This design was run with modified .lib files in place of the original ASAP7 PDK's. Gate delays, capacitances and power were changed (see the excerpt below), so these are not the results of the original ASAP7. The PDK's .lef, .gds and wire RC files are unchanged.

<file path="config.mk">
export PLATFORM = asap7
export DESIGN_NAME = instruction_fetch_unit
export DESIGN_NICKNAME = d
export VERILOG_FILES = /design/src/rtl/instruction_fetch_unit.sv
export SDC_FILE = /design/constraint.sdc
export NUM_CORES = 1
export LEC_CHECK = 0
export ABC_AREA = 0
export BC_NLDM_LIB_FILES = /design/modified/asap7sc7p5t_AO_RVT_FF_nldm_211120.lib /design/modified/asap7sc7p5t_INVBUF_RVT_FF_nldm_220122.lib /design/modified/asap7sc7p5t_OA_RVT_FF_nldm_211120.lib /design/modified/asap7sc7p5t_SIMPLE_RVT_FF_nldm_211120.lib /design/modified/asap7sc7p5t_SEQ_RVT_FF_nldm_220123.lib
export BUFFER_PORTS_ARGS = -buffer_cell BUFx2_ASAP7_75t_R
export CAP_MARGIN = 20
export CORE_UTILIZATION = 40
export CORNER = BC
export CTS_CLUSTER_SIZE = 30
export DETAILED_ROUTE_END_ITERATION = 10
export PLACE_DENSITY = 0.72
export SYNTH_ARGS = -nofsm -noshare
export SYNTH_HDL_FRONTEND = slang
export SYNTH_SLANG_ARGS = --single-unit
</file>
<file path="constraint.sdc">
# times in ps, capacitances in fF
create_clock -name CLK -period 260 [get_ports CLK]
set_input_delay 26 -clock CLK [delete_from_list [all_inputs] [get_ports CLK]]
set_output_delay 26 -clock CLK [all_outputs]
set_load 1 [all_outputs]
</file>
<file path="src/rtl/instruction_fetch_unit.sv">
// IF stage: fetches one word per cycle from IMEM into the IF/ID register, with redirect and hold support.
// Latency 1 cycle; STALL freezes PC and IF/ID, BUSYWAIT inserts bubbles, BRANCH_TAKEN overrides both.
module instruction_fetch_unit #(
    parameter logic [31:0] RESET_PC  = 32'h00000000,
    parameter logic [31:0] NOP_INSTR = 32'h00000013
) (
    input  logic        CLK,
    input  logic        RESET_N,
    input  logic        STALL,
    input  logic        BRANCH_TAKEN,
    input  logic [31:0] BRANCH_TARGET,
    input  logic [31:0] IMEM_READDATA,
    input  logic        IMEM_BUSYWAIT,
    output logic [31:0] IMEM_ADDRESS,
    output logic        IMEM_READ,
    output logic [31:0] INSTRUCTION,
    output logic [31:0] PC_OUT,
    output logic [31:0] PC_PLUS4,
    output logic        VALID
);

    typedef enum logic {
        FETCH = 1'b0,
        HOLD  = 1'b1
    } state_t;

    localparam logic [31:0] RESET_PC_ALIGNED = {RESET_PC[31:2], 2'b00};

    state_t      state, state_nxt;
    logic [31:0] pc, pc_nxt;
    logic [31:0] buf_instr, buf_instr_nxt;
    logic [31:0] ifid_instr, ifid_instr_nxt;
    logic [31:0] ifid_pc, ifid_pc_nxt;
    logic [31:0] ifid_pc4, ifid_pc4_nxt;
    logic        ifid_vld, ifid_vld_nxt;
    logic [31:0] pc_plus4;

    // Redirect targets are word aligned; the low bits are deliberately ignored.
    logic unused_tgt_bits;
    assign unused_tgt_bits = ^BRANCH_TARGET[1:0];

    assign pc_plus4 = pc + 32'd4;

    always_ff @(posedge CLK or negedge RESET_N) begin
        if (!RESET_N) begin
            state      <= FETCH;
            pc         <= RESET_PC_ALIGNED;
            buf_instr  <= 32'h0;
            ifid_instr <= NOP_INSTR;
            ifid_pc    <= 32'h0;
            ifid_pc4   <= 32'h0;
            ifid_vld   <= 1'b0;
        end else begin
            state      <= state_nxt;
            pc         <= pc_nxt;
            buf_instr  <= buf_instr_nxt;
            ifid_instr <= ifid_instr_nxt;
            ifid_pc    <= ifid_pc_nxt;
            ifid_pc4   <= ifid_pc4_nxt;
            ifid_vld   <= ifid_vld_nxt;
        end
    end

    always_comb begin
        state_nxt      = state;
        pc_nxt         = pc;
        buf_instr_nxt  = buf_instr;
        ifid_instr_nxt = ifid_instr;
        ifid_pc_nxt    = ifid_pc;
        ifid_pc4_nxt   = ifid_pc4;
        ifid_vld_nxt   = ifid_vld;
        IMEM_READ      = (state == FETCH);

        if (BRANCH_TAKEN) begin
            // Any word returning this cycle belongs to the wrong path and is dropped.
            pc_nxt         = {BRANCH_TARGET[31:2], 2'b00};
            ifid_instr_nxt = NOP_INSTR;
            ifid_vld_nxt   = 1'b0;
            buf_instr_nxt  = 32'h0;
            state_nxt      = FETCH;
        end else begin
            case (state)
                FETCH: begin
                    if (IMEM_BUSYWAIT) begin
                        if (!STALL) begin
                            ifid_instr_nxt = NOP_INSTR;
                            ifid_vld_nxt   = 1'b0;
                        end
                    end else if (!STALL) begin
                        ifid_instr_nxt = IMEM_READDATA;
                        ifid_pc_nxt    = pc;
                        ifid_pc4_nxt   = pc_plus4;
                        ifid_vld_nxt   = 1'b1;
                        pc_nxt         = pc_plus4;
                    end else begin
                        // PC is frozen while holding, so it still tags the buffered word.
                        buf_instr_nxt = IMEM_READDATA;
                        state_nxt     = HOLD;
                    end
                end
                HOLD: begin
                    if (!STALL) begin
                        ifid_instr_nxt = buf_instr;
                        ifid_pc_nxt    = pc;
                        ifid_pc4_nxt   = pc_plus4;
                        ifid_vld_nxt   = 1'b1;
                        pc_nxt         = pc_plus4;
                        state_nxt      = FETCH;
                    end
                end
                default: state_nxt = FETCH;
            endcase
        end
    end

    assign IMEM_ADDRESS = pc;
    assign INSTRUCTION  = ifid_instr;
    assign PC_OUT       = ifid_pc;
    assign PC_PLUS4     = ifid_pc4;
    assign VALID        = ifid_vld;

endmodule
</file>
<file path="asap7_excerpts/config.mk">
# Some lines of asap7/config.mk
# A value set with ?= is a default, which the design's own settings replace.
export DONT_USE_CELLS          = *x1p*_ASAP7* *xp*_ASAP7*
export DONT_USE_CELLS          += SDF* ICG*
export IO_PLACER_H             ?= M4
export IO_PLACER_V             ?= M5
export MIN_ROUTING_LAYER       ?= M2
export MIN_CLK_ROUTING_LAYER   ?= M4
export MAX_ROUTING_LAYER       ?= M7
</file>
<file path="asap7_excerpts/tech.lef">
# Some lines of asap7/lef/asap7_tech_1x_201209.lef
LAYER M2
  TYPE ROUTING ;
  DIRECTION HORIZONTAL ;
  WIDTH 0.018 ;
  PITCH 0.045 0.036 ;
END M2
LAYER M3
  TYPE ROUTING ;
  DIRECTION VERTICAL ;
  PITCH 0.036 ;
  WIDTH 0.018 ;
END M3
LAYER M4
  TYPE ROUTING ;
  DIRECTION HORIZONTAL ;
  PITCH 0.048 ;
  WIDTH 0.024 ;
END M4
LAYER M5
  TYPE ROUTING ;
  DIRECTION VERTICAL ;
  PITCH 0.048 ;
  WIDTH 0.024 ;
END M5
LAYER M6
  TYPE ROUTING ;
  DIRECTION HORIZONTAL ;
  PITCH 0.064 ;
  WIDTH 0.032 ;
END M6
LAYER M7
  TYPE ROUTING ;
  DIRECTION VERTICAL ;
  PITCH 0.064 ;
  WIDTH 0.032 ;
  TYPE ROUTING ;
  DIRECTION VERTICAL ;
END M7
# Some lines of asap7/lef/asap7sc7p5t_28_R_1x_220121a.lef
SITE asap7sc7p5t
  CLASS CORE ;
  SIZE 0.054 BY 0.270 ;
END asap7sc7p5t
</file>
<file path="asap7_excerpts/setRC.tcl">
# Some lines of asap7/setRC.tcl
# Resistance in kohm and capacitance in fF, per um of wire. Final timing uses extracted values instead.
set_layer_rc -layer M2 -resistance 4.62311E-02 -capacitance 1.84542E-01
set_layer_rc -layer M3 -resistance 3.63251E-02 -capacitance 1.53955E-01
set_layer_rc -layer M4 -resistance 2.03083E-02 -capacitance 1.89434E-01
set_layer_rc -layer M5 -resistance 1.93005E-02 -capacitance 1.71593E-01
set_layer_rc -layer M6 -resistance 1.18619E-02 -capacitance 1.76146E-01
set_layer_rc -layer M7 -resistance 1.25311E-02 -capacitance 1.47030E-01
set_wire_rc -signal -resistance 3.23151E-02 -capacitance 1.73323E-01
set_wire_rc -clock -resistance 5.13971E-02 -capacitance 1.44549E-01
</file>
<file path="asap7_excerpts/modified/cells.lib">
/* modified .lib: these are not the original PDK's values */
/* Excerpt of the modified library that the flow read. Cells: for some kinds of gate, the type with
   the most total area after synthesis (run 1). Some cells of the worst setup path after synthesis
   (run 1) are included. Some of that path's arcs have their delay table, with only the index points
   near the path's slews and loads. Of an arc's conditions, only those that set its delay on the
   path are kept. Further tables are examples, with their first few index points only. Units and
   nominal conditions, the same in each file, are given once. Other cells, attributes and tables are
   omitted. */
/* /design/modified/asap7sc7p5t_AO_RVT_FF_nldm_211120.lib (modified) */
library (asap7sc7p5t_AO_RVT_FF_nldm_211120) {
  delay_model : table_lookup;
  capacitive_load_unit (1,ff);
  leakage_power_unit : "1pW";
  time_unit : "1ps";
  voltage_unit : "1V";
  nom_voltage : 0.77;
  lu_table_template (delay_template_7x7_x1) {
    variable_1 : input_net_transition;
    variable_2 : total_output_net_capacitance;
  }
  power_lut_template (power_template_7x7_x1) {
    variable_1 : input_transition_time;
    variable_2 : total_output_net_capacitance;
  }
  cell (AO21x1_ASAP7_75t_R) {
    area : 0.08748;
    leakage_power () {
      value : 61.5113;
    }
    pin (Y) {
      direction : output;
      function : "(A1 * A2) + (B)";
      max_capacitance : 46.08;
      internal_power () {
        related_pin : "B";
        when : "(!A1 * !A2)";
        rise_power (power_template_7x7_x1) {
          index_1 ("5, 10, 20");
          index_2 ("0.72, 1.44");
          values ( \
            "0.0959135, 0.100426", \
            "0.0913081, 0.0950211", \
            "0.0886116, 0.0919773" \
          );
        }
      }
    }
    pin (A1) {
      direction : input;
      capacitance : 0.669609;
    }
    pin (A2) {
      direction : input;
      capacitance : 0.684907;
    }
    pin (B) {
      direction : input;
      capacitance : 0.68522;
    }
  }
  cell (AO222x2_ASAP7_75t_R) {
    area : 0.17496;
    pin (Y) {
      direction : output;
      function : "(A1 * A2) + (B1 * B2) + (C1 * C2)";
      max_capacitance : 92.16;
      timing () {
        related_pin : "B2";
        timing_sense : positive_unate;
        timing_type : combinational;
        when : "(A1 * !A2 * B1 * C1 * !C2)";
        cell_fall (delay_template_7x7_x1) {
          index_1 ("5, 10");
          index_2 ("1.44, 2.88");
          values ( \
            "20.3634, 22.4697", \
            "21.1594, 23.266" \
          );
        }
      }
    }
    pin (A1) {
      direction : input;
      capacitance : 0.66097;
    }
    pin (A2) {
      direction : input;
      capacitance : 0.624105;
    }
    pin (B1) {
      direction : input;
      capacitance : 0.656827;
    }
    pin (B2) {
      direction : input;
      capacitance : 0.606702;
    }
    pin (C1) {
      direction : input;
      capacitance : 0.704552;
    }
    pin (C2) {
      direction : input;
      capacitance : 0.658101;
    }
  }
}
/* /design/modified/asap7sc7p5t_INVBUF_RVT_FF_nldm_220122.lib (modified) */
library (asap7sc7p5t_INVBUF_RVT_FF_nldm_211120) {
  lu_table_template (delay_template_7x7_x1) {
    variable_1 : input_net_transition;
    variable_2 : total_output_net_capacitance;
  }
  power_lut_template (power_template_7x7_x1) {
    variable_1 : input_transition_time;
    variable_2 : total_output_net_capacitance;
  }
  cell (BUFx2_ASAP7_75t_R) {
    area : 0.0729;
    leakage_power () {
      value : 54.7965;
    }
    pin (Y) {
      direction : output;
      function : "A";
      max_capacitance : 92.16;
    }
    pin (A) {
      direction : input;
      capacitance : 0.559731;
    }
  }
  cell (BUFx3_ASAP7_75t_R) {
    area : 0.08748;
    pin (Y) {
      direction : output;
      function : "A";
      max_capacitance : 92.16;
      timing () {
        related_pin : "A";
        timing_sense : positive_unate;
        timing_type : combinational;
        cell_fall (delay_template_7x7_x1) {
          index_1 ("5, 10, 20");
          index_2 ("2.88, 5.76, 11.52");
          values ( \
            "10.8907, 13.0367, 16.8268", \
            "12.1666, 14.3072, 18.0989", \
            "14.6002, 16.7448, 20.5466" \
          );
        }
      }
    }
    pin (A) {
      direction : input;
      capacitance : 0.672708;
    }
  }
  cell (INVx1_ASAP7_75t_R) {
    area : 0.04374;
    leakage_power () {
      value : 18.9174;
    }
    pin (Y) {
      direction : output;
      function : "!A";
      max_capacitance : 46.08;
      timing () {
        related_pin : "A";
        timing_sense : negative_unate;
        timing_type : combinational;
        cell_rise (delay_template_7x7_x1) {
          index_1 ("5, 10, 20");
          index_2 ("0.72, 1.44, 2.88");
          values ( \
            "6.02323, 8.31348, 12.7982", \
            "7.73729, 10.2637, 14.7282", \
            "10.163, 13.5189, 18.8069" \
          );
        }
      }
      internal_power () {
        related_pin : "A";
        rise_power (power_template_7x7_x1) {
          index_1 ("5, 10");
          index_2 ("0.72, 1.44");
          values ( \
            "0.182653, 0.188116", \
            "0.175864, 0.179152" \
          );
        }
      }
    }
    pin (A) {
      direction : input;
      capacitance : 0.492276;
    }
  }
}
/* /design/modified/asap7sc7p5t_OA_RVT_FF_nldm_211120.lib (modified) */
library (asap7sc7p5t_OA_RVT_FF_nldm_211120) {
  lu_table_template (delay_template_7x7_x1) {
    variable_1 : input_net_transition;
    variable_2 : total_output_net_capacitance;
  }
  cell (OA21x2_ASAP7_75t_R) {
    area : 0.10206;
    pin (Y) {
      direction : output;
      function : "(A1 * B) + (A2 * B)";
      max_capacitance : 92.16;
      timing () {
        related_pin : "B";
        timing_sense : positive_unate;
        timing_type : combinational;
        when : "(A1 * !A2)";
        cell_fall (delay_template_7x7_x1) {
          index_1 ("10, 20, 40");
          index_2 ("1.44, 2.88");
          values ( \
            "17.6515, 20.3567", \
            "21.5312, 24.2616", \
            "27.1125, 30.0216" \
          );
        }
      }
    }
    pin (A1) {
      direction : input;
      capacitance : 0.643091;
    }
    pin (A2) {
      direction : input;
      capacitance : 0.67443;
    }
    pin (B) {
      direction : input;
      capacitance : 0.661774;
    }
  }
  cell (OAI22x1_ASAP7_75t_R) {
    area : 0.1458;
    leakage_power () {
      value : 78.0507;
    }
    pin (Y) {
      direction : output;
      function : "(!A1 * !A2) + (!B1 * !B2)";
      max_capacitance : 46.08;
    }
    pin (A1) {
      direction : input;
      capacitance : 1.24555;
    }
    pin (A2) {
      direction : input;
      capacitance : 1.3886;
    }
    pin (B1) {
      direction : input;
      capacitance : 1.14857;
    }
    pin (B2) {
      direction : input;
      capacitance : 1.29923;
    }
  }
}
/* /design/modified/asap7sc7p5t_SIMPLE_RVT_FF_nldm_211120.lib (modified) */
library (asap7sc7p5t_SIMPLE_RVT_FF_nldm_250407) {
  lu_table_template (delay_template_7x7) {
    variable_1 : input_net_transition;
    variable_2 : total_output_net_capacitance;
  }
  cell (AND3x1_ASAP7_75t_R) {
    area : 0.08748;
    cell_leakage_power : 54.1651;
    leakage_power () {
      value : 54.1651;
    }
    pin (Y) {
      direction : output;
      function : "(A * B * C)";
      max_capacitance : 46.08;
      timing () {
        related_pin : "A";
        timing_sense : positive_unate;
        timing_type : combinational;
        cell_rise (delay_template_7x7) {
          index_1 ("5, 10");
          index_2 ("0.72, 1.44, 2.88");
          values ( \
            "16.3551, 19.0132, 23.5521", \
            "17.659, 20.3023, 24.8341" \
          );
        }
      }
    }
    pin (A) {
      direction : input;
      capacitance : 0.54879;
    }
    pin (B) {
      direction : input;
      capacitance : 0.514455;
    }
    pin (C) {
      direction : input;
      capacitance : 0.54215;
    }
  }
  cell (NAND2x1_ASAP7_75t_R) {
    area : 0.08748;
    cell_leakage_power : 51.116;
    leakage_power () {
      value : 51.116;
    }
    pin (Y) {
      direction : output;
      function : "(!A) + (!B)";
      max_capacitance : 46.08;
      timing () {
        related_pin : "A";
        timing_sense : negative_unate;
        timing_type : combinational;
        cell_rise (delay_template_7x7) {
          index_1 ("5, 10, 20");
          index_2 ("0.72, 1.44");
          values ( \
            "8.45288, 10.6353", \
            "10.2394, 12.4349", \
            "13.4008, 16.0131" \
          );
        }
      }
    }
    pin (A) {
      direction : input;
      capacitance : 1.17609;
    }
    pin (B) {
      direction : input;
      capacitance : 1.1778;
    }
  }
  cell (NOR2x1_ASAP7_75t_R) {
    area : 0.08748;
    cell_leakage_power : 38.992;
    leakage_power () {
      value : 38.992;
    }
    pin (Y) {
      direction : output;
      function : "(!A * !B)";
      max_capacitance : 46.08;
      timing () {
        related_pin : "A";
        timing_sense : negative_unate;
        timing_type : combinational;
        cell_rise (delay_template_7x7) {
          index_1 ("5, 10, 20");
          index_2 ("0.72, 1.44, 2.88");
          values ( \
            "6.17799, 7.89804, 11.2622", \
            "7.28769, 9.06264, 12.4437", \
            "8.71734, 10.8336, 14.5904" \
          );
        }
      }
    }
    pin (A) {
      direction : input;
      capacitance : 1.13302;
    }
    pin (B) {
      direction : input;
      capacitance : 1.14836;
    }
  }
  cell (OR3x1_ASAP7_75t_R) {
    area : 0.08748;
    pin (Y) {
      direction : output;
      function : "(A) + (B) + (C)";
      max_capacitance : 46.08;
      timing () {
        related_pin : "B";
        timing_sense : positive_unate;
        timing_type : combinational;
        cell_fall (delay_template_7x7) {
          index_1 ("5, 10, 20");
          index_2 ("0.72, 1.44");
          values ( \
            "20.1777, 22.8705", \
            "21.2885, 23.9742", \
            "23.5985, 26.282" \
          );
        }
      }
    }
    pin (A) {
      direction : input;
      capacitance : 0.503345;
    }
    pin (B) {
      direction : input;
      capacitance : 0.472154;
    }
    pin (C) {
      direction : input;
      capacitance : 0.497626;
    }
  }
  cell (OR4x1_ASAP7_75t_R) {
    area : 0.10206;
    cell_leakage_power : 41.657;
    leakage_power () {
      value : 41.657;
    }
    pin (Y) {
      direction : output;
      function : "(A) + (B) + (C) + (D)";
      max_capacitance : 46.08;
      timing () {
        related_pin : "C";
        timing_sense : positive_unate;
        timing_type : combinational;
        cell_fall (delay_template_7x7) {
          index_1 ("5, 10, 20");
          index_2 ("1.44, 2.88");
          values ( \
            "29.2881, 34.2277", \
            "30.2122, 35.1574", \
            "32.0637, 37.0092" \
          );
        }
      }
    }
    pin (A) {
      direction : input;
      capacitance : 0.505836;
    }
    pin (B) {
      direction : input;
      capacitance : 0.472507;
    }
    pin (C) {
      direction : input;
      capacitance : 0.471497;
    }
    pin (D) {
      direction : input;
      capacitance : 0.485441;
    }
  }
  cell (OR5x1_ASAP7_75t_R) {
    area : 0.11664;
    pin (Y) {
      direction : output;
      function : "(A) + (B) + (C) + (D) + (E)";
      max_capacitance : 46.08;
      timing () {
        related_pin : "D";
        timing_sense : positive_unate;
        timing_type : combinational;
        cell_fall (delay_template_7x7) {
          index_1 ("10, 20");
          index_2 ("0.72, 1.44");
          values ( \
            "33.5462, 36.8817", \
            "35.2822, 38.6175" \
          );
        }
      }
    }
    pin (A) {
      direction : input;
      capacitance : 0.436852;
    }
    pin (B) {
      direction : input;
      capacitance : 0.402308;
    }
    pin (C) {
      direction : input;
      capacitance : 0.400765;
    }
    pin (D) {
      direction : input;
      capacitance : 0.401078;
    }
    pin (E) {
      direction : input;
      capacitance : 0.43247;
    }
  }
  cell (TIEHIx1_ASAP7_75t_R) {
    area : 0.04374;
    cell_leakage_power : 0.67458;
    leakage_power () {
      value : 0.67458;
    }
    pin (H) {
      direction : output;
      function : "1";
    }
  }
  cell (XNOR2x1_ASAP7_75t_R) {
    area : 0.17496;
    cell_leakage_power : 112.074;
    leakage_power () {
      value : 112.074;
    }
    pin (Y) {
      direction : output;
      function : "(A * B) + (!A * !B)";
      max_capacitance : 46.08;
      timing () {
        related_pin : "A";
        timing_sense : non_unate;
        timing_type : combinational;
        cell_rise (delay_template_7x7) {
          index_1 ("5, 10, 20");
          index_2 ("0.72, 1.44, 2.88");
          values ( \
            "7.04273, 8.92457, 12.5408", \
            "8.53247, 10.3788, 13.9921", \
            "10.8847, 13.1737, 17.0345" \
          );
        }
      }
    }
    pin (A) {
      direction : input;
      capacitance : 1.54672;
    }
    pin (B) {
      direction : input;
      capacitance : 1.5633;
    }
  }
}
/* /design/modified/asap7sc7p5t_SEQ_RVT_FF_nldm_220123.lib (modified) */
library (asap7sc7p5t_SEQ_RVT_FF_nldm_220123) {
  lu_table_template (delay_template_7x7) {
    variable_1 : input_net_transition;
    variable_2 : total_output_net_capacitance;
  }
  power_lut_template (passive_power_template_7x1) {
    variable_1 : input_transition_time;
  }
  cell (DFFASRHQNx1_ASAP7_75t_R) {
    area : 0.37908;
    leakage_power () {
      value : 186.858;
    }
    pin (QN) {
      direction : output;
      function : "IQN";
      max_capacitance : 46.08;
      timing () {
        related_pin : "CLK";
        timing_sense : non_unate;
        timing_type : rising_edge;
        cell_fall (delay_template_7x7) {
          index_1 ("5, 10");
          index_2 ("2.88, 5.76");
          values ( \
            "30.8594, 37.2173", \
            "31.8744, 38.2304" \
          );
        }
      }
    }
    pin (CLK) {
      direction : input;
      capacitance : 0.538373;
      internal_power () {
        when : "(!D * !RESETN * !SETN * !QN)";
        rise_power (passive_power_template_7x1) {
          index_1 ("5, 10, 20");
          values ( \
            "0.391365, 0.385702, 0.380217" \
          );
        }
      }
    }
    pin (D) {
      direction : input;
      capacitance : 0.667069;
    }
    pin (RESETN) {
      direction : input;
      capacitance : 0.859113;
    }
    pin (SETN) {
      direction : input;
      capacitance : 1.24597;
    }
    ff (IQN,IQNN) {
      clear : "!SETN";
      clocked_on : "CLK";
      next_state : "!D";
      preset : "!RESETN";
    }
  }
}
</file>
# results with the modified .lib
Word level (Yosys, flattened, before mapping)

Index checks and enable logic that the tools add are counted.

Bits in registers: 162
Output and inout bits: 130
Bits of input ports: 69
Word-level logic and storage cells: 50

Bitwise operators: 2
Multiplexer cells: 29
Equality and inequality tests: 7
Reduce and logical (&&, ||, !) cells: 4
$add $sub $neg: 1

Operators by type and width:

| cell                  | number |
|---|---|
| $mux 32               | 16 |
| $pmux 32 s2           | 4 |
| $add 32x3->32 const B | 1 |
| $ne 3x3->1 const B    | 3 |
| $mux 1                | 7 |
| $ne 2x2->1 const B    | 3 |
| $ne 4x4->1 const B    | 1 |
| $pmux 1 s2            | 2 |
| $reduce_and 2->1      | 2 |
| $reduce_and 3->1      | 1 |
| $not 1->1             | 2 |
| $reduce_bool 2->1     | 1 |

Logic depth before layout (Yosys ltp)

Gate-level depths: netlist (run 1).

Depth after elaboration: 5
Gate-level depth with buffers: 8
Gate-level depth less buffers: 5

Worst setup path after synthesis (run 1)

Ideal clock, no wire load.

Path type: register to register
Start: register pc[5] (netlist: IMEM_ADDRESS[5])
End: register pc[19] (netlist: IMEM_ADDRESS[19])
Path slack: 68.3 ps
Period minus slack after synthesis: 191.7 ps
Setup time: 3.4 ps
Data required time: 256.6 ps
Data arrival time: 188.3 ps
Stages on the path, launching flop included: 8
Path buffers: 2
Cell sequence: DFFASRHQNx1 -> OR5x1 -> BUFx3 -> OR3x1 -> BUFx3 -> OR4x1 -> OA21x2 -> AO222x2

Cells in the longest elaborated chain, start to end: 5

RTL lines:

| item                   | line    | text |
|---|---|---|
| start, declared        | 30      | `logic [31:0] pc, pc_nxt;` |
| start signal, assigned | 55      | `pc <= pc_nxt;` |
| $add 32x3->32 *        | 42      | `assign pc_plus4 = pc + 32'd4;` |
| $mux 32 *              | 89, 102 |  |
| $mux 32                | 84      | `if (IMEM_BUSYWAIT) begin` |
| $pmux 32 s2 *          | 82      | `case (state)` |
| $mux 32 *              | 74      | `if (BRANCH_TAKEN) begin` |

Every way passes the cells marked *; elsewhere a longest branch is shown, timed or not. The select of a mux whose other input is x is not followed.
A chain may end at the register's enable or synchronous reset.

Worst setup path after layout (run 1)

Start: register pc[6] (netlist: IMEM_ADDRESS[6])
End: register ifid_pc4[22] (netlist: PC_PLUS4[22])

Cells in the longest elaborated chain, start to end: 4

RTL lines:

| item                 | line    | text |
|---|---|---|
| $add 32x3->32 *      | 42      |  |
| $mux 32 *            | 89, 102 |  |
| $mux 32              | 84      |  |
| $pmux 32 s2 *        | 82      |  |
| end signal, assigned | 59      | `ifid_pc4 <= ifid_pc4_nxt;` |
| end, declared        | 34      | `logic [31:0] ifid_pc4, ifid_pc4_nxt;` |

Marked as above.

Cells and area after synthesis (run 1), for the excerpt's cell types

Cells by type:

| cell type        | number | area of all instances (µm²) |
|---|---|---|
| DFFASRHQNx1      | 156    | 59.136 |
| INVx1            | 159    | 6.955 |
| AO21x1           | 73     | 6.386 |
| BUFx2            | 60     | 4.374 |
| OAI22x1          | 29     | 4.228 |
| OA21x2           | 33     | 3.368 |
| OR4x1            | 19     | 1.939 |
| AND3x1           | 16     | 1.400 |
| NAND2x1          | 14     | 1.225 |
| OR3x1            | 9      | 0.787 |
| NOR2x1           | 8      | 0.700 |
| OR5x1            | 4      | 0.467 |
| AO222x2          | 1      | 0.175 |
| BUFx3            | 2      | 0.175 |
| XNOR2x1          | 1      | 0.175 |
| TIEHIx1          | 1      | 0.044 |
| other types (15) | 148    | 18.575 |
| total            | 733    | 110.108 |

Worst setup path after synthesis (run 1), arc by arc

Ideal clock, no wire load.

Path type: register to register
Clock arrival at the launching flip-flop: 0.0 ps

Arc by arc:

| cell type   | arc       | edges        | input transition (ps) | fanout | output load (fF) | arc delay (ps) |
|---|---|---|---|---|---|---|
| DFFASRHQNx1 | CLK -> QN | rise -> fall | 0.0                   | 5      | 3.08             | 30.3 |
| OR5x1       | D -> Y    | fall -> fall | 18.3                  | 2      | 1.18             | 37.1 |
| BUFx3       | A -> Y    | fall -> fall | 14.5                  | 10     | 6.08             | 15.6 |
| OR3x1       | B -> Y    | fall -> fall | 10.6                  | 1      | 0.67             | 21.2 |
| BUFx3       | A -> Y    | fall -> fall | 8.7                   | 7      | 4.99             | 13.4 |
| OR4x1       | C -> Y    | fall -> fall | 9.1                   | 2      | 1.71             | 31.0 |
| OA21x2      | B -> Y    | fall -> fall | 15.8                  | 2      | 1.29             | 19.6 |
| AO222x2     | B2 -> Y   | fall -> fall | 9.9                   | 1      | 0.66             | 20.0 |

Data arrival time: 188.3 ps
Data required time: 256.6 ps
Path slack: 68.3 ps

# results with the modified .lib
==> results of run 1 <==
-- path summary, 6_finish.rpt --
kind	end	start	slack (ps)
hold reg to reg	PC_PLUS4[3]	PC_PLUS4[3]	25
max in group asynchronous	INSTRUCTION[22]	RESET_N	172
setup reg to reg	PC_PLUS4[22]	IMEM_ADDRESS[6]	34
setup / recovery	PC_PLUS4[22]	IMEM_ADDRESS[6]	34
min in group CLK	buf_instr[28]	IMEM_READDATA[28]	5
hold / removal	PC_OUT[14]	RESET_N	-4
-- cell usage after synthesis (12+ instances only) --
master       number
AOI22x1          30
AO32x1           37
OAI22x1          29
AO221x1          17
OAI21x1          14
BUFx2            60
DFFASRHQNx1     156
AO21x1           73
AND3x1           16
OR4x1            19
NAND2x1          14
INVx1           159
OR2x2            12
OA21x2           33
-- state kept, by name, summed over array words and instances, names as in the netlist --
name          flops
INSTRUCTION      32
PC_PLUS4         30
state             1
PC_OUT           30
IMEM_ADDRESS     30
buf_instr        32
VALID             1
-- logic make-up (layout without fill, tap and decap cells) --
| kind of cell | count (synthesis) | after routing | share of synthesized area [%] |
|---|---|---|---|
| AO/OA/AOI/OAI | 262 | 262 | 28.0 |
| XOR/XNOR | 1 | 1 | 0.159 |
| buffers and inverters | 221 | 537 | 10.4 |
| flip-flops | 156 | 156 | 53.7 |
| other | 2 | 162 | 0.0794 |
| AND/OR/NAND/NOR | 91 | 91 | 7.65 |
-- routing by layer --
layer / track usage [%] / vias to the layer above / part of all wire (%) / wire length (µm)
M1: - / 3275 / - / -
M2: 22.8 / 5047 / 36 / 1030
M3: 19.3 / 653 / 48 / 1340
M4: 3.00 / 151 / 11 / 298
M5: 3.69 / 0 / 5.2 / 146
M6: 0 / 0 / 0 / 0
M7: 0 / - / 0 / 0
-- per-stage QoR --
stage                     setup WS [ps]  utilization [%]
after detailed placement           40.4             48.7
after global routing               27.9             54.6
after floorplan                    68.3                -
final                              34.0             54.6
after global placement             41.7             48.6
after CTS                          37.4             54.4
-- layout make-up --
cell class | instances | area, µm²
fillers | 1378 | 124
flip-flops and latches | 156 | 59.1
multi-input cells | 354 | 39.6
repair buffers | 346 | 26.0
tie cells | 162 | 7.09
inverters | 159 | 6.95
well taps | 122 | 3.56
clock buffers | 17 | 3.37
clock inverters | 15 | 2.95
-- critical path, delay by kind of cell, from the launching register on --
family / cells / cell delay (ps)
simple gates: 3 / 131
compound gates: 2 / 53
flops: 1 / 33
-- power by group through the flow --
stage,logic (mW),registers (mW),clock network (mW)
global placement,0.542,1.02,0
detailed placement,0.548,1.02,0
floorplan,0.345,1.00,0
global route,0.631,1.01,0.934
CTS,0.596,1.00,0.906
finish,0.598,1.00,0.898
-- repair_timing --
item | CTS | global route
hold buffers | 125 | 10
hold endpoints to repair | 111 | 10
setup buffers | 0 | 0
==> impl_results.md, run 1 <==
- Total core area: around 270 µm²
- Least-Margin Pin Slew: 149 ps
- Syn avg cell area: 0.150 µm²
- Starting Density: 40.5%
- IO Count: 199
- H-tree levels: 4
- Count of cell types in the netlist: 31
- Sequential area share after synthesis: 53.7%
- Post-cts sizing count: 0
- First-pass GRT wire length: 4.37 mm
- Worst VDD drop: 7080 µV
- Hold Fails Final Rpt: 7
- Placed Area: 132 µm²
- Synthesized instance count: around 730
- Row cnt: 61
- Worst-Skew Late Latency: 51 ps
- Largest net degree at the start of global routing: 62
- Power, Total: 2.50 mW
- Die W: 18.6 µm
- Crit Path Max Fanout: 7
- Commonest non-fill, non-tap cell in the layout: BUFx2
- Area fraction of the dominant cell type after synthesis: 53.7%
- Clock slew at reported path FFs: 12 ps
- DIE HEIGHT: 18.6 µm
- Max capacitance violation total: 0
- Net Sw Power: 776 µW
- RSZ-0062 raised after global routing: no
- Total Wirelength: ~2.8 mm
- First-pass DRT Iterations: 4
- Synth Register Bits: about 160
- Fmax: 4.42 GHz
- Vias in the first global route: roughly 8500
- Syn-to-layout area delta: 35.0%
- Post-Syn Area: 110 µm²
- CTS tree: built
- Ys flop type: DFFASRHQNx1
- Post-Layout Cell Count: 1331
- CTS max path bufs: 2
- Total track usage: under 10%
- Post-route cell area: around 150 µm²
- Clock Sinks: 156
- CP startpoint kind: register
- Port Buffers: 190
- Status: complete, but fails checks
- Most frequent cells in the layout: BUFx2, INVx1, DFFASRHQNx1, TIEHIx1, AO21x1
- Worst path slowest cell: OR5x1
- ANT cells: 0
- Share of layout cells above drive strength 1: 36.6%
- TritonCTS buffer count: 17
- WP data required: a little over 300 ps
- Max incr delay on CP: 47 ps
- Die ar.: between 300 and 400 µm²
- Failing checks: negative hold slack
- Via-to-Cell Ratio: 6.86
- Final Max Slew Viols: 0
- R2R depth: 5
- Placed cells: 1164
- Clock power frac: 35.9%
- Nets: roughly 1300
- Critical path data arrival time: 270 ps
- Post-DRT Antenna Nets: 0
- Finish-stage setup viols: 0
- Synth top area cells: DFFASRHQNx1, INVx1, AO21x1
- Power per cell area: 16800 mW/mm²
- Logic pwr share: between 20% and 30%
- Worst slew margin: a little over half
- Worst path cell trace: OR5x1 -> OR3x1 -> OR3x1 -> OA211x2 -> AO21x1
- DR DRC count: 0
- Setup Skew: between 5 and 6 ps
- Root buffer cell: BUFx4
- Final HPWL from detailed placement: 1.91 mm
- Dominant cell type by area after synthesis: DFFASRHQNx1
- WL per Instance: approximately 2.1 µm
- Fin Setup TNS: 0 ps
- Leakage: 47.8 nW
- Crit path kind: register to register
- Hold_ws: -4.46 ps
- Final min period: 226 ps
- CP endpoint kind: register
- P_int: 1.72 mW
- Ys Warns: 1
- Synth async-reset ratio: 100%
- Period utilisation layout: between 80% and 90%
- Sequential Power Share: 40.1%
- Vias: 9126
- DRT iter0 DRCs: 185
- Gr ovfl total: 0
- RePlAce Congestion: 0.552
- Sw Ratio: ~31%
- Worst hold path type: primary input to async pin
- Most frequent CP cell: OR3x1
Power figures use the tool's default switching activity.
==> run 2, diff against run 1 <==
--- a/config.mk
+++ b/config.mk
@@ -13,6 +13,7 @@
 export CORNER = BC
 export CTS_CLUSTER_SIZE = 30
 export DETAILED_ROUTE_END_ITERATION = 10
+export MAX_ROUTING_LAYER = M5
 export PLACE_DENSITY = 0.72
 export SYNTH_ARGS = -nofsm -noshare
 export SYNTH_HDL_FRONTEND = slang
# results with the modified .lib
==> impl_results.md, run 2 (same netlist as run 1, synthesis figures left out) <==
- RePlAce Congestion: 0.604
- First-pass DRT Iterations: 4
- CTS max path bufs: 2
- Logic pwr share: 23.9%
- Leakage: 47.7 nW
- H-tree levels: 4
- Post-cts sizing count: 0
- Clock Sinks: 156
- Starting Density: 40.5%
- Power per cell area: 16800 mW/mm²
- Worst VDD drop: 8700 µV
- Status: finished, final reports clean
- Row cnt: 61
- DIE HEIGHT: roughly 19 µm
- Crit Path Max Fanout: 7
- Worst path cell trace: OR5x1 -> OR3x1 -> OR3x1 -> OA211x2 -> AO21x1
- IO Count: 199
- Multi-input logic area: roughly 40 µm²
- Most frequent cells in the layout: BUFx2, INVx1, DFFASRHQNx1, TIEHIx1, AO21x1
- Place WS: 41.0 ps
- Worst flop-to-flop path startpoint: IMEM_ADDRESS[3]
- Total Wirelength: 2.83 mm
- DR DRC count: 0
- Finish-stage setup viols: 0
- Hold Fails Final Rpt: 0
- Total track usage: 13.1%
- Worst hold path type: primary input to register
- Max incr delay on CP: 44 ps
- Via-to-Cell Ratio: 6.88
- Clock power frac: 36.0%
- Gr ovfl total: 0
- Max capacitance violation total: 0
- Worst slew margin: 59.0%
- CP endpoint kind: register
- Commonest non-fill, non-tap cell in the layout: BUFx2
- Vias in the first global route: ~8500
- Fmax: 4.41 GHz
- CP Launch Point: IMEM_ADDRESS[3]
- WP data required: 307 ps
- Fin Setup TNS: 0 ps
- Sequential Power Share: 40.2%
- Die W: 18.6 µm
- Post-route cell area: about 150 µm²
- Post-DRT Antenna Nets: 0
- Worst path slowest cell: OR5x1
- Largest net degree at the start of global routing: 57
- CTS tree: built
- Hold Buf Count CTS: 124
- Crit path kind: register to register
- Period utilisation layout: approximately 87%
- DRT iter0 DRCs: 234
- Final min period: 227 ps
- Reg area: 59.1 µm²
- Final HPWL from detailed placement: 1.91 mm
- P_int: 1.72 mW
- Sw Ratio: 31.1%
- Least-Margin Pin Slew: 131 ps
- # Post-CTS Setup Buffers: 0
- Placed Area: 133 µm²
- Share of layout cells above drive strength 1: a little over a third
- Clock slew at reported path FFs: 11 ps
- Final Max Slew Viols: 0
- ANT cells: 0
- Syn-to-layout area delta: 34.5%
- Worst-Skew Late Latency: 51 ps
- TritonCTS buffer count: 17
- HP Start: IMEM_READDATA[14]
- Nets: 1257
- Most frequent CP cell: OR3x1
- CP startpoint kind: register
- Port Buffers: between 150 and 200
- RSZ-0062 raised after global routing: no
- Die ar.: 346 µm²
- Final WS setup: 33.2 ps
- Vias: approximately 9100
- Total core area: 272 µm²
- Critical path data arrival time: 273 ps
- Setup Skew: 6.37 ps
- Net Sw Power: 776 µW
- # fillers: 1328
- WL per Instance: 2.14 µm
- First-pass GRT wire length: 4.42 mm
- Root buffer cell: BUFx4
[run 2: changes by cell type in the layout (fill, tap and decap cells not counted)]
cell        change
CKINVDCx10      +1
BUFx12          -1
BUFx6f          +4
INVx3           +1
INVx5           -1
BUFx2           -8
BUFx3           -3
CKINVDCx8       -1
[run 2: worst paths after layout]
kind,endpoint,slack (ps),cells after the start
max in group asynchronous,buf_instr[21],186,3
max,PC_PLUS4[22],33,5
max reg2reg,PC_PLUS4[22],33,5
min reg2reg,PC_PLUS4[3],25,1
min in group asynchronous,PC_OUT[14],5,2
min,INSTRUCTION[14],3,4
[run 2: worst max-delay path, delay by kind of cell, from the launching register on]
| kind | cells | cell delay, ps |
|---|---|---|
| flops | 1 | 35 |
| simple gates | 3 | 130 |
| compound gates | 2 | 54 |
[run 2: final cells by class]
| type | instances | share of cell area (%) |
|---|---|---|
| Tap cell | 122 | 2.40 |
| Timing Repair Buffer | 338 | 17.2 |
| Clock buffer | 17 | 2.27 |
| Sequential cell | 156 | 39.9 |
| Inverter | 159 | 4.69 |
| Multi-Input combinational cell | 354 | 26.7 |
| Tie cell | 162 | 4.78 |
| Clock inverter | 15 | 1.99 |
[run 2: stage by stage]
| step | instances | hold slack, ps | power (mW) | utilization, % |
|---|---|---|---|---|
| after global routing | 1323 | 0.0726 | 2.57 | 54.4 |
| after CTS | 1320 | 0.0715 | 2.51 | 54.4 |
| final | 1323 | 2.77 | 2.49 | 54.4 |
| after detailed placement | 1164 | 25.3 | 1.57 | 48.7 |
| after floorplan | 893 | 8.98 | 1.35 | - |
| after global placement | 1163 | 25.1 | 1.56 | 48.7 |
[run 2: power groups by stage]
stage | sequential, mW | combinational, mW | clock (mW)
floorplan | 1.00 | 0.345 | 0
global placement | 1.02 | 0.543 | 0
detailed placement | 1.02 | 0.548 | 0
CTS | 1.00 | 0.595 | 0.908
global route | 1.01 | 0.627 | 0.932
finish | 1.00 | 0.595 | 0.897
[run 2: routing by layer]
metal / vias up / global-route usage [%] / wire [µm]
M4: 147 / 2.93 / 292
M1: 3259 / - / -
M7: - / - / 0
M2: 4994 / 23.3 / 1050
M3: 707 / 19.7 / 1340
M5: 0 / 3.45 / 140
M6: 0 / - / 0
==> run 3, diff against run 2 <==
--- a/config.mk
+++ b/config.mk
@@ -9,12 +9,14 @@
 export BC_NLDM_LIB_FILES = /design/modified/asap7sc7p5t_AO_RVT_FF_nldm_211120.lib /design/modified/asap7sc7p5t_INVBUF_RVT_FF_nldm_220122.lib /design/modified/asap7sc7p5t_OA_RVT_FF_nldm_211120.lib /design/modified/asap7sc7p5t_SIMPLE_RVT_FF_nldm_211120.lib /design/modified/asap7sc7p5t_SEQ_RVT_FF_nldm_220123.lib
 export BUFFER_PORTS_ARGS = -buffer_cell BUFx2_ASAP7_75t_R
 export CAP_MARGIN = 20
-export CORE_UTILIZATION = 40
+export CORE_UTILIZATION = 25
 export CORNER = BC
+export CTS_BUF_LIST = BUFx4_ASAP7_75t_R
 export CTS_CLUSTER_SIZE = 30
 export DETAILED_ROUTE_END_ITERATION = 10
 export MAX_ROUTING_LAYER = M5
-export PLACE_DENSITY = 0.72
+export PLACE_DENSITY = 0.54
+export SKIP_CTS_REPAIR_TIMING = 1
 export SYNTH_ARGS = -nofsm -noshare
 export SYNTH_HDL_FRONTEND = slang
 export SYNTH_SLANG_ARGS = --single-unit
# results with the modified .lib
==> impl_results.md, run 3 (same netlist as run 1, synthesis figures left out) <==
- Post-layout util: between 30% and 40%
- Commonest non-fill, non-tap cell in the layout: BUFx2
- DIE HEIGHT: 23.0 µm
- Die ar.: 528 µm²
- Hold_ws: 0.910 ps
- Power, Total: around 2.2 mW
- Period utilisation layout: between 80% and 90%
- Clock slew at reported path FFs: 18 ps
- DRT iter0 DRCs: 197
- Least-Margin Pin Slew: 176 ps
- Flop-to-flop setup slack: ~29 ps
- First-pass DRT Iterations: 4
- Crit path kind: register to register
- RePlAce Congestion: 0.621
- ANT cells: 0
- Most frequent cells in the layout: BUFx2, INVx1, DFFASRHQNx1, TIEHIx1, AO21x1
- Setup Skew: 4.73 ps
- Worst hold path type: primary input to async pin
- Share of layout cells above drive strength 1: about 36%
- Crit Path Max Fanout: 11
- Root buffer cell: BUFx4
- TritonCTS buffer count: 17
- Via-to-Cell Ratio: 6.65
- CP startpoint kind: register
- FF-to-FF End: PC_PLUS4[22]
- Total track usage: 9.10%
- Critical path data arrival time: 272 ps
- H-tree levels: 4
- Worst slew margin: 44.9%
- IO Count: 199
- Worst-Skew Late Latency: 47 ps
- Syn-to-layout area delta: 33.5%
- Placed Area: between 100 and 150 µm²
- WL per Instance: 2.30 µm
- CTS tree: built
- CP endpoint kind: register
- Fin Setup TNS: 0 ps
- Total Wirelength: slightly above 3 mm
- Leakage: between 40 and 50 nW
- DR DRC count: 0
- Largest net degree at the start of global routing: 62
- Total core area: 436 µm²
- Final min period: 231 ps
- Vias: 8982
- # fillers: approximately 2200
- WP data required: 302 ps
- Clock Sinks: between 150 and 200
- Max capacitance violation total: 0
- Power per cell area: 15100 mW/mm²
- Port Buffers: 190
- Nets: 1253
- Worst VDD drop: between 3000 and 4000 µV
- Die W: 23.0 µm
- Vias in the first global route: 7761
- Post-DRT Antenna Nets: 0
- Row cnt: 77
- Starting Density: 25.3%
- Post-route cell area: 147 µm²
- Gr ovfl total: 0
- Status: finished, final reports clean
- Fmax: 4.34 GHz
- Finish-stage setup viols: 0
- RSZ-0062 raised after global routing: no
- First-pass GRT wire length: 4.55 mm
- CTS max path bufs: 2
- R2R depth: 5
- Hold Fails Final Rpt: 0
- Worst flop-to-flop path startpoint: IMEM_ADDRESS[5]
- Final HPWL from detailed placement: about 2.2 mm
- Final Max Slew Viols: 0
-- run 3: changes by cell type in the layout (fill, tap and decap cells not counted), sizes merged --
| cell | before | now |
|---|---|---|
| INV | 168 | 165 |
| CKINVDC | 6 | 7 |
| BUF | 355 | 353 |
-- run 3: worst max-delay path by stage --
| stage | start | to |
|---|---|---|
| after floorplan | IMEM_ADDRESS[5] | IMEM_ADDRESS[19] |
| after global placement | IMEM_ADDRESS[5] | IMEM_ADDRESS[30] |
| after detailed placement | IMEM_ADDRESS[5] | IMEM_ADDRESS[30] |
| after CTS | IMEM_ADDRESS[5] | IMEM_ADDRESS[30] |
| after global routing | IMEM_ADDRESS[5] | IMEM_ADDRESS[30] |
| final | IMEM_ADDRESS[5] | PC_PLUS4[22] |
-- run 3: layer usage --
| layer | routed length [µm] | GRT usage (%) |
|---|---|---|
| M5 | 151 | 3.38 |
| M4 | 237 | 2.52 |
| M6 | 0 | - |
| M2 | 1270 | 16.0 |
| M7 | 0 | - |
| M3 | 1450 | 12.7 |
-- run 3: cell type report --
class,count,area (µm²),area share (%)
clock buffer,19,1.94,1.32
clock inverter,13,2.83,1.92
inverter,159,6.95,4.73
multi-input combinational,354,39.6,26.9
sequential,156,59.1,40.2
tap,154,4.49,3.06
tie,162,7.09,4.82
timing repair buffer,334,25.0,17.0
-- run 3: worst max-delay path, cell delays in order, from the launching register on --
cell,delay (ps)
DFFASRHQNx1,35
OR5x1,58
OR3x1,39
OR3x1,38
OA211x2,42
AO21x1,11
-- run 3: power breakdown --
group / total [mW] / internal (mW) / switching, mW
Combinational: 0.595 / 0.287 / 0.308
Clock: 0.621 / 0.251 / 0.370
Sequential: 0.997 / 0.942 / 0.0548
-- run 3: through the flow --
stage	instances	setup slack, ps
global placement	1196	35.2
global route	1351	22.3
finish	1351	29.5
detailed placement	1197	34.4
CTS	1229	31.0
floorplan	893	68.3
